### src/rtl/ps2_device_tx.sv
// PS/2 device-side transmitter: turns accepted bytes into 11-bit keyboard frames on KEYSIG_CLK/KEYSIG_DATA.
// Define HOST_INHIBIT_EN to add the host_inhibit input (abort, wait, retransmit).
module ps2_device_tx #(
  parameter int CLK_HZ   = 100000000,
  parameter int PS2_HZ   = 12500,
  parameter int GAP_BITS = 2
) (
  input  logic       clk,
  input  logic       reset,
  input  logic [7:0] tx_data,
  input  logic       tx_valid,
`ifdef HOST_INHIBIT_EN
  input  logic       host_inhibit,
`endif
  output logic       tx_ready,
  output logic       KEYSIG_CLK,
  output logic       KEYSIG_DATA,
  output logic       busy,
  output logic       frame_done
);

  localparam int HALF       = CLK_HZ / (2 * PS2_HZ);
  localparam int CW         = $clog2(HALF) + 1;
  localparam int GAP_HALVES = 2 * GAP_BITS;
  localparam int GW         = $clog2(GAP_HALVES + 1) + 1;

  localparam logic [CW-1:0] HALF_LAST = CW'(HALF - 1);
  localparam logic [CW-1:0] CNT_ONE   = CW'(1);
  localparam logic [GW-1:0] GAP_LAST  = GW'(GAP_HALVES - 1);
  localparam logic [GW-1:0] GAP_ONE   = GW'(1);
  localparam logic [3:0]    STOP_IDX  = 4'd10;

  generate
    if (HALF < 2) begin : g_half_check
      $error("ps2_device_tx: CLK_HZ/(2*PS2_HZ) must be at least 2");
    end
    if (GAP_BITS < 1) begin : g_gap_check
      $error("ps2_device_tx: GAP_BITS must be at least 1");
    end
  endgenerate

  function automatic logic odd_parity(input logic [7:0] d);
    return ~^d;
  endfunction

  // Wire order is bit 0 first: start, data LSB..MSB, parity, stop.
  function automatic logic [10:0] frame_bits(input logic [7:0] d);
    return {1'b1, odd_parity(d), d, 1'b0};
  endfunction

  typedef enum logic [2:0] {
    IDLE    = 3'd0,
    HIGH    = 3'd1,
    LOW     = 3'd2,
`ifdef HOST_INHIBIT_EN
    INHIBIT = 3'd4,
`endif
    GAP     = 3'd3
  } state_t;

  state_t         state_r, state_s;
  logic [CW-1:0]  cnt_r, cnt_s;
  logic [GW-1:0]  gap_r, gap_s;
  logic [3:0]     bit_idx_r, bit_idx_s;
  logic [10:0]    shift_r, shift_s;
  logic           clk_r, clk_s;
  logic           data_r, data_s;
  logic           ready_r, ready_s;
  logic           busy_r, busy_s;
  logic           done_r, done_s;
  logic           hold_s;

`ifdef HOST_INHIBIT_EN
  logic [7:0]     byte_r, byte_s;
  logic           retx_r, retx_s;
  logic           abort_s;
  assign hold_s  = host_inhibit;
  // The stop bit is never aborted; the frame is committed by then.
  assign abort_s = host_inhibit && (bit_idx_r != STOP_IDX);
`else
  assign hold_s  = 1'b0;
`endif

  assign tx_ready    = ready_r;
  assign KEYSIG_CLK  = clk_r;
  assign KEYSIG_DATA = data_r;
  assign busy        = busy_r;
  assign frame_done  = done_r;

  // Next-state and next-output logic for the frame sequencer.
  always_comb begin
    state_s   = state_r;
    cnt_s     = cnt_r;
    gap_s     = gap_r;
    bit_idx_s = bit_idx_r;
    shift_s   = shift_r;
    clk_s     = clk_r;
    data_s    = data_r;
    ready_s   = ready_r;
    busy_s    = busy_r;
    done_s    = 1'b0;
`ifdef HOST_INHIBIT_EN
    byte_s    = byte_r;
    retx_s    = retx_r;
`endif
    case (state_r)
      IDLE: begin
        if (tx_valid && !hold_s) begin
          state_s   = HIGH;
          cnt_s     = '0;
          bit_idx_s = 4'd0;
          shift_s   = frame_bits(tx_data);
          clk_s     = 1'b1;
          data_s    = 1'b0;
          busy_s    = 1'b1;
          ready_s   = 1'b0;
`ifdef HOST_INHIBIT_EN
          byte_s    = tx_data;
          retx_s    = 1'b0;
`endif
        end else begin
          ready_s = !hold_s;
        end
      end
      HIGH: begin
`ifdef HOST_INHIBIT_EN
        if (abort_s) begin
          state_s = INHIBIT;
          cnt_s   = '0;
          clk_s   = 1'b1;
          data_s  = 1'b1;
          retx_s  = 1'b1;
        end else
`endif
        if (cnt_r == HALF_LAST) begin
          state_s = LOW;
          cnt_s   = '0;
          clk_s   = 1'b0;
        end else begin
          cnt_s = cnt_r + CNT_ONE;
        end
      end
      LOW: begin
`ifdef HOST_INHIBIT_EN
        if (abort_s) begin
          state_s = INHIBIT;
          cnt_s   = '0;
          clk_s   = 1'b1;
          data_s  = 1'b1;
          retx_s  = 1'b1;
        end else
`endif
        if (cnt_r == HALF_LAST) begin
          cnt_s = '0;
          clk_s = 1'b1;
          if (bit_idx_r != STOP_IDX) begin
            // Data moves only as the clock rises, giving a full half period of setup.
            state_s   = HIGH;
            bit_idx_s = bit_idx_r + 4'd1;
            shift_s   = {1'b1, shift_r[10:1]};
            data_s    = shift_r[1];
          end else begin
            state_s = GAP;
            gap_s   = '0;
            data_s  = 1'b1;
            done_s  = 1'b1;
          end
        end else begin
          cnt_s = cnt_r + CNT_ONE;
        end
      end
      GAP: begin
        if (hold_s) begin
          cnt_s = cnt_r;
        end else if (cnt_r == HALF_LAST) begin
          cnt_s = '0;
          if (gap_r == GAP_LAST) begin
`ifdef HOST_INHIBIT_EN
            if (retx_r) begin
              state_s   = HIGH;
              bit_idx_s = 4'd0;
              shift_s   = frame_bits(byte_r);
              clk_s     = 1'b1;
              data_s    = 1'b0;
              retx_s    = 1'b0;
            end else
`endif
            begin
              state_s = IDLE;
              busy_s  = 1'b0;
              ready_s = 1'b1;
            end
          end else begin
            gap_s = gap_r + GAP_ONE;
          end
        end else begin
          cnt_s = cnt_r + CNT_ONE;
        end
      end
`ifdef HOST_INHIBIT_EN
      INHIBIT: begin
        if (!hold_s) begin
          state_s = GAP;
          cnt_s   = '0;
          gap_s   = '0;
        end else begin
          cnt_s = '0;
        end
      end
`endif
      default: begin
        state_s = IDLE;
        cnt_s   = '0;
        clk_s   = 1'b1;
        data_s  = 1'b1;
        busy_s  = 1'b0;
        ready_s = 1'b1;
      end
    endcase
  end

  // State and output registers; reset drops any in-flight byte.
  always_ff @(posedge clk) begin
    if (reset) begin
      state_r   <= IDLE;
      cnt_r     <= '0;
      gap_r     <= '0;
      bit_idx_r <= 4'd0;
      shift_r   <= 11'h7FF;
      clk_r     <= 1'b1;
      data_r    <= 1'b1;
      ready_r   <= 1'b1;
      busy_r    <= 1'b0;
      done_r    <= 1'b0;
`ifdef HOST_INHIBIT_EN
      byte_r    <= 8'h00;
      retx_r    <= 1'b0;
`endif
    end else begin
      state_r   <= state_s;
      cnt_r     <= cnt_s;
      gap_r     <= gap_s;
      bit_idx_r <= bit_idx_s;
      shift_r   <= shift_s;
      clk_r     <= clk_s;
      data_r    <= data_s;
      ready_r   <= ready_s;
      busy_r    <= busy_s;
      done_r    <= done_s;
`ifdef HOST_INHIBIT_EN
      byte_r    <= byte_s;
      retx_r    <= retx_s;
`endif
    end
  end

endmodule

### config.mk
export PLATFORM = asap7
export DESIGN_NAME = ps2_device_tx
export DESIGN_NICKNAME = d
export VERILOG_FILES = /design/src/rtl/ps2_device_tx.sv
export SDC_FILE = /design/constraint.sdc
export NUM_CORES = 1
export LEC_CHECK = 0
export ABC_AREA = 1
export BUFFER_PORTS_ARGS = -buffer_cell BUFx4_ASAP7_75t_R
export CAP_MARGIN = 30
export CORE_MARGIN = 3
export CORE_UTILIZATION = 45
export CORNER = TC
export CTS_CLUSTER_SIZE = 40
export DETAILED_ROUTE_END_ITERATION = 6
export PLACE_DENSITY_LB_ADDON = 0.2
export SLEW_MARGIN = 25
export SYNTH_ARGS = -nofsm -noshare
export SYNTH_HDL_FRONTEND = slang
export SYNTH_SLANG_ARGS = --single-unit
### constraint.sdc
# times in ps, capacitances in fF
create_clock -name clk -period 490 [get_ports clk]
set_input_delay 122.5 -clock clk [delete_from_list [all_inputs] [get_ports clk]]
set_output_delay 122.5 -clock clk [all_outputs]
set_load 5 [all_outputs]
# Yosys cells after proc, flatten, opt, wreduce, memory -nomap -nowiden

Index checks and enable logic that the tools add are counted.
Widths: inputs -> output; s select.

Output and inout bits: 5
Logic and storage cells: 86
Register bits after elaboration: 40
Bits of input ports: 11

Bitwise gates (word level): 5
Multiplexer cells: 39
Reductions and logical operators: 15
$add $sub $neg: 3
Eq/ne operators: 14

Operators with widths:

| cell                  | number |
|---|---|
| $mux 11               | 3 |
| $mux 4                | 7 |
| $mux 13               | 2 |
| $pmux 13 s2           | 1 |
| $pmux 11 s2           | 1 |
| $ne 2x2->1 const B    | 8 |
| $pmux 4 s2            | 2 |
| $mux 3                | 5 |
| $add 13x1->13 const B | 1 |
| $eq 13x12->1 const B  | 1 |
| $mux 1                | 12 |
| $pmux 3 s4            | 1 |
| $reduce_and 4->1      | 3 |
| $reduce_and 5->1      | 2 |
| $pmux 1 s3            | 3 |
| $add 4x1->4 const B   | 2 |
| $reduce_xnor 8->1     | 1 |
| $eq 3x2->1 const B    | 2 |
| $reduce_and 3->1      | 2 |
| $reduce_or 3->1       | 2 |
| $not 1->1             | 5 |
| $eq 4x2->1 const B    | 1 |
| $ne 4x4->1 const B    | 1 |
| $pmux 1 s4            | 1 |
| other kinds (5)       | 7 |

# Logic depth before layout (Yosys ltp)

Gate-level depths: netlist of run 1.

Depth in word-level cells: 4
Depth in mapped cells: 9
Mapped depth without buffers: 8

# Worst setup path before layout of run 1

Ideal clock, no wire load.

Path type: input to register
From: input port tx_data[3]
To: register shift_r[9]
Cell stages on the path: 7
Data arrival time: 241.0 ps
Data required time: 469.5 ps
Setup time: 20.5 ps
Buffers on the path: 0
Path slack: 228.6 ps
Cells stage by stage: XNOR2x2 -> XOR2x2 -> INVx1 -> NAND2x1 -> NAND2x1 -> AOI21x1 -> NAND2x1

Word-level cells in the longest chain between the ends: 3

Ends and longest elaborated chain:

| element              | RTL line | RTL |
|---|---|---|
| start, declared      | 10       | `input logic [7:0] tx_data,` |
| $reduce_xnor 8->1    | 43       | `return ~^d;` |
| $mux 11              | 108      | `if (tx_valid && !hold_s) begin` |
| $pmux 11 s2          | 106      | `case (state_r)` |
| end signal, assigned | 244      | `shift_r <= shift_s;` |
| end, declared        | 65       | `logic [10:0] shift_r, shift_s;` |

No other way between the ends. The select of a mux whose other input is x is not followed.
A chain may end at the register's enable or synchronous reset.

# Final worst setup path of run 1

From: register state_r[1]
To: register shift_r[1]

Word-level cells in the longest chain between the ends: 3
Elaborated cells between the ends (all ways): 8
Classes of those cells: eq/ne: 4; mux: 1; reduce/logical: 3

Ends and longest elaborated chain:

| element                                                   | RTL line | RTL |
|---|---|---|
| start, declared                                           | 61       | `state_t state_r, state_s;` |
| start signal, assigned                                    | 240      | `state_r <= state_s;` |
| $eq 3x2->1 or $logic_not 3->1 (tied branches)             | 106      |  |
| $ne 2x2->1 (no line) or $reduce_bool 2->1 (tied branches) | -        |  |
| $reduce_and 4->1 (no line)                                | -        |  |

Parallel ways exist; a longest one is shown, timed or not.

==> metrics.yaml, run 1 <==
postRouteAntennaNets: 0
via_count: 2221
tightestPinTransition_ps: 137
synth_area_sq_um: 35.7
cts_root_buffer: "BUFx2"
slew_headroom_pct: 57.2
final_cell_mix: "DFFHQNx1 (37), AO21x1 (33), NOR2x1 (32)"
syn_inst: 288
period_share_pct: 68.8
synth-seq-cells: 37
yosysWarnings: 1
holdWs_ps: 50.8
setup_viol: 0
grt.total_usage_pct: 3.32
post-dp-hpwl_um: 441
cp_slowest_stage_delay_ps: 88
grt_pass1_vias: 2104
post-cts-setup-buffers: 0
crit_chain: "NOR2x2 > INVx4 > NOR2x2 > AOI21x1 > AOI21x1 > NAND2x2"
whs_endpoint: "tx_ready"
die_y_um: 14.9
r2r_start: "state_r[1]"
fmax_mhz: 2960
arrival_ps: 378
clock-sinks: 37
grt_max_degree: 27
finalNonFillerCells: 365
rsz0062_at_grt: "false"
crit_path_start_kind: "register"
holdBufCountCts: 0
area_growth_pct: 7.93
cts_inserted_buffers: 5
critPathKind: "register to register"
drt_iter0_drc: 38
status: "completed"
place_congestion: 0.529
fin_nets: 312
cts_resized: 0
final_area_sq_um: 38.5
end_kind: "register"
io_pins: 16
yosysUniqueCellTypes: 28
firstDrtPassIters: 3
syn_nets: 299
crit_family: "compound AO/OA/AOI/OAI gates"
core_sq_um: 76.5
min_path_cells: 1
final.min_clock_period_ps: 337
avgRoutedWirePerCell_um: 1.62
drc: 0
placed_cell_area_sq_um: 37.9
r2r_cells: 6
regToRegSetupSlack_ps: 153
die_area_sq_um: 222
layout_commonest_cell: "DFFHQNx1"
cp_slowest_cell: "DFFHQNx1"
clk_pin_slew_ps: 34
powerDensity_mw_per_mm2: 5120
clockBufferDepth: 2
cp.required_ps: 531
ys_seq_area_share_pct: 30.3
cap_violations: 0
clock-skew-final_ps: 4.35
grt_pass1_wl_um: 990
drt-total-wl_um: 590
setup_tns_ps: 0
start_util_pct: 46.6
dp.cells: 358
worstSkewPairLatency_ps: 53
hold_viol: 0
rows: 32
dieWidth_um: 14.9
synth_area_per_cell_sq_um: 0.124
critPathBufInv: 1
leakage_nw: 31.4
htreeDepth: 2
drive_gt1_share_pct: 25.2
cp_max_fo: 21
numPortBuffers: 15
overflow: 0
irDropWorstVdd_mv: 1.35
reg2reg_to: "shift_r[1]"
fin_util_pct: 50.3
antenna_cells: 0
post_drt_via_cell_ratio: 6.08
worstHoldStart: "tx_ready"
cts_tree: "built"
hp-class: "register to register"
slew_violations: 0
[through the flow]
| step | power [mW] | setup slack (ps) |
|---|---|---|
| after CTS | 0.199 | 149 |
| after floorplan | 0.151 | 229 |
| after global routing | 0.204 | 132 |
| final | 0.197 | 153 |
| after global placement | 0.156 | 160 |
| after detailed placement | 0.156 | 149 |
[synthesized netlist by cell type, drive strengths merged]
| cell type | count | area, sq um |
|---|---|---|
| INV | 34 | 1.65 |
| XNOR2 | 6 | 0.962 |
| DFFHQN | 37 | 10.8 |
| OA21 | 5 | 0.510 |
| NAND2 | 39 | 4.05 |
| AOI21 | 28 | 3.27 |
| AND3 | 4 | 0.350 |
| BUF | 9 | 1.12 |
| AND4 | 2 | 0.204 |
| NOR2 | 38 | 3.67 |
| XOR2 | 6 | 0.962 |
| NAND3 | 6 | 0.962 |
| NOR3 | 2 | 0.321 |
| OA211 | 2 | 0.233 |
| OAI21 | 14 | 1.63 |
| AO21 | 33 | 2.89 |
| OR3 | 11 | 0.977 |
| AND2 | 12 | 1.11 |
[cell families (layout without fill, tap and decap cells)]
group / after synthesis / in the layout / share of synthesized area [%]
AND/OR/NAND/NOR: 114 / 114 / 32.7
flip-flops: 37 / 37 / 30.3
AO/OA/AOI/OAI: 82 / 82 / 23.9
buffers and inverters: 43 / 56 / 7.77
XOR/XNOR: 12 / 12 / 5.40
[cell type report]
| class | count | area [sq um] |
|---|---|---|
| Tap cell | 64 | 1.87 |
| Clock buffer | 7 | 0.554 |
| Inverter | 34 | 1.65 |
| Sequential cell | 37 | 10.8 |
| Multi-Input combinational cell | 208 | 22.1 |
| Timing Repair Buffer | 15 | 1.53 |
| Fill cell | 416 | 38.0 |
[per-layer routing]
metal	GRT usage, %	up-vias	wire, um
M1	-	956	-
M2	8.24	1191	285
M3	5.71	60	258
M4	0.943	14	25
M5	1.24	0	20
M6	0	0	0
M7	0	-	0
[sequential cells by signal, summed over array words and instances (netlist names)]
name / count
shift_r: 9
KEYSIG_DATA: 1
tx_ready: 1
busy: 1
frame_done: 1
cnt_r: 13
KEYSIG_CLK: 1
bit_idx_r: 4
gap_r: 4
state_r: 2
[power breakdown]
group | switching [mW] | total (mW) | internal (mW)
logic | 0.0313 | 0.0521 | 0.0208
clock network | 0.0289 | 0.0450 | 0.0161
registers | 0.00451 | 0.100 | 0.0955
[how the worst max path moves through the flow]
| stage | start | to | slack (ps) | cells after the start |
|---|---|---|---|---|
| finish | state_r[1] | shift_r[1] | 153 | 6 |
| global route | state_r[1] | bit_idx_r[0] | 132 | 6 |
| CTS | state_r[1] | shift_r[8] | 149 | 6 |
| detailed placement | state_r[1] | shift_r[8] | 149 | 6 |
| global placement | state_r[1] | shift_r[8] | 160 | 6 |
| floorplan | tx_data[3] | shift_r[9] | 229 | 7 |
(Power assumes the default switching activity.)
==> run 2: changes to the inputs <==
==> constraint.sdc (replaced) <==
# times in ps, capacitances in fF
create_clock -name clk -period 344 [get_ports clk]
set_input_delay 86 -clock clk [delete_from_list [all_inputs] [get_ports clk]]
set_output_delay 86 -clock clk [all_outputs]
set_load 5 [all_outputs]
==> run 2 against run 1 <==
Global-route usage fell by 0.087 points. Via count increased by 0.99%. Largest power group unchanged. Critical endpoint is now shift_r[3]. Critical path depth up 1. Highest routed layer unchanged. Fmax up 19%. Combinational power increased by 44%.
==> metrics.yaml, run 2 (synthesis gave the netlist of run 1 again) <==
arrival_ps: 325
post_drt_via_cell_ratio: 6.11
grt.total_usage_pct: 3.23
worstSkewPairLatency_ps: 52
regToRegSetupSlack_ps: 59
wl_m3_um: 269
p_comb_share_pct: 26.4
grt_max_degree: 27
slew_headroom_pct: 71.2
die_y_um: 14.9
leakage_nw: 32.0
cp.required_ps: 384
clockBufferDepth: 2
die_area_sq_um: 222
drt-total-wl_um: 587
rsz0062_at_grt: "false"
cts_inserted_buffers: 5
fin_nets: 315
irDropWorstVdd_mv: 1.81
clock-skew-final_ps: 4.91
post-cts-setup-buffers: 0
reg_top3: "cnt_r (13), shift_r (9)"
status: "completed"
fmax_mhz: 3510
setup_viol: 0
final_cell_mix: "DFFHQNx1 (37), AO21x1 (33), NOR2x1 (32)"
cp_slowest_stage_delay_ps: 88
clk_pin_slew_ps: 33
start_util_pct: 46.6
dieWidth_um: 14.9
firstDrtPassIters: 3
via_count: 2243
largest_reg_flops: 13
switching_share_pct: 32.0
hold_viol: 0
hp-class: "register to register"
place_ws_ps: 59.8
critPathBufInv: 2
cts_resized: 0
slew_violations: 0
holdWs_ps: 50.6
top_register: "cnt_r"
cp_max_fo: 13
m4_length_um: 30
period_share_pct: 82.7
switchingPower_uw: 91.0
clkPwrFrac_pct: 23.5
drc: 0
critPathKind: "register to register"
htreeDepth: 2
antenna_cells: 0
place_congestion: 0.551
drive_gt1_share_pct: 25.7
setup_slack_ps: 59.4
dp.cells: 361
cts_tree: "built"
crit_chain: "NOR2x2 > INVx4 > NOR2x2 > AOI21x1 > BUFx3 > AOI21x1 > NAND2x2"
numPortBuffers: 15
cp_slowest_cell: "DFFHQNx1"
grt_pass1_vias: 2098
end_kind: "register"
clock-sinks: 37
post-dp-hpwl_um: 454
core_sq_um: 76.5
cap_violations: 0
io_pins: 16
drt_iter0_drc: 35
drt-m2-wl_um: 270
setup_tns_ps: 0
powerDensity_mw_per_mm2: 7340
postRouteAntennaNets: 0
crit_path_start_kind: "register"
grt_pass1_wl_um: 963
layout_commonest_cell: "DFFHQNx1"
power_frac_seq_pct: 50.1
crit_family: "flip-flops"
avgRoutedWirePerCell_um: 1.60
intPower_uw: 193
cts_root_buffer: "BUFx2"
final.min_clock_period_ps: 285
overflow: 0
rows: 32
finalNonFillerCells: 367
area_growth_pct: 8.71
tightestPinTransition_ps: 92.1
holdBufCountCts: 0
-- run 2: cell types whose count changed in the layout (fill, tap and decap cells not counted) --
cell,change
BUFx2,-1
BUFx10,+1
BUFx4f,-1
BUFx3,+3
-- run 2: metrics by stage --
stage / area, sq um / power [mW] / utilization (%)
after floorplan: 35.7 / 0.215 / -
after global placement: 38.2 / 0.223 / 49.9
after detailed placement: 38.2 / 0.224 / 49.9
after CTS: 38.8 / 0.287 / 50.7
after global routing: 38.8 / 0.293 / 50.7
final: 38.8 / 0.284 / 50.7
-- run 2: area by class of cell --
class | count | area, sq um
Multi-Input combinational cell | 208 | 22.1
Fill cell | 429 | 37.7
Inverter | 34 | 1.65
Tap cell | 64 | 1.87
Timing Repair Buffer | 18 | 1.79
Sequential cell | 37 | 10.8
Clock buffer | 6 | 0.569
-- run 2: power groups by stage --
stage | Clock (mW) | Combinational [mW] | Sequential [mW]
after floorplan | 0 | 0.0678 | 0.147
after global placement | 0 | 0.0754 | 0.148
after detailed placement | 0 | 0.0756 | 0.148
after CTS | 0.0688 | 0.0757 | 0.143
after global routing | 0.0715 | 0.0790 | 0.143
final | 0.0670 | 0.0750 | 0.142
-- run 2: worst paths after layout --
path | from | to | cells after the start
setup reg to reg | state_r[1] | shift_r[3] | 7
hold reg to reg | tx_ready | tx_ready | 1
setup / recovery | state_r[1] | shift_r[3] | 7
hold / removal | tx_ready | tx_ready | 1
-- run 2: layer usage --
layer | GRT usage [%] | vias to the layer above | part of all wire, %
M7 | 0 | - | 0
M6 | 0 | 0 | 0
M5 | 1.05 | 0 | 2.9
M4 | 1.12 | 15 | 5.1
M3 | 5.96 | 62 | 46
M2 | 7.53 | 1205 | 46
M1 | - | 961 | -
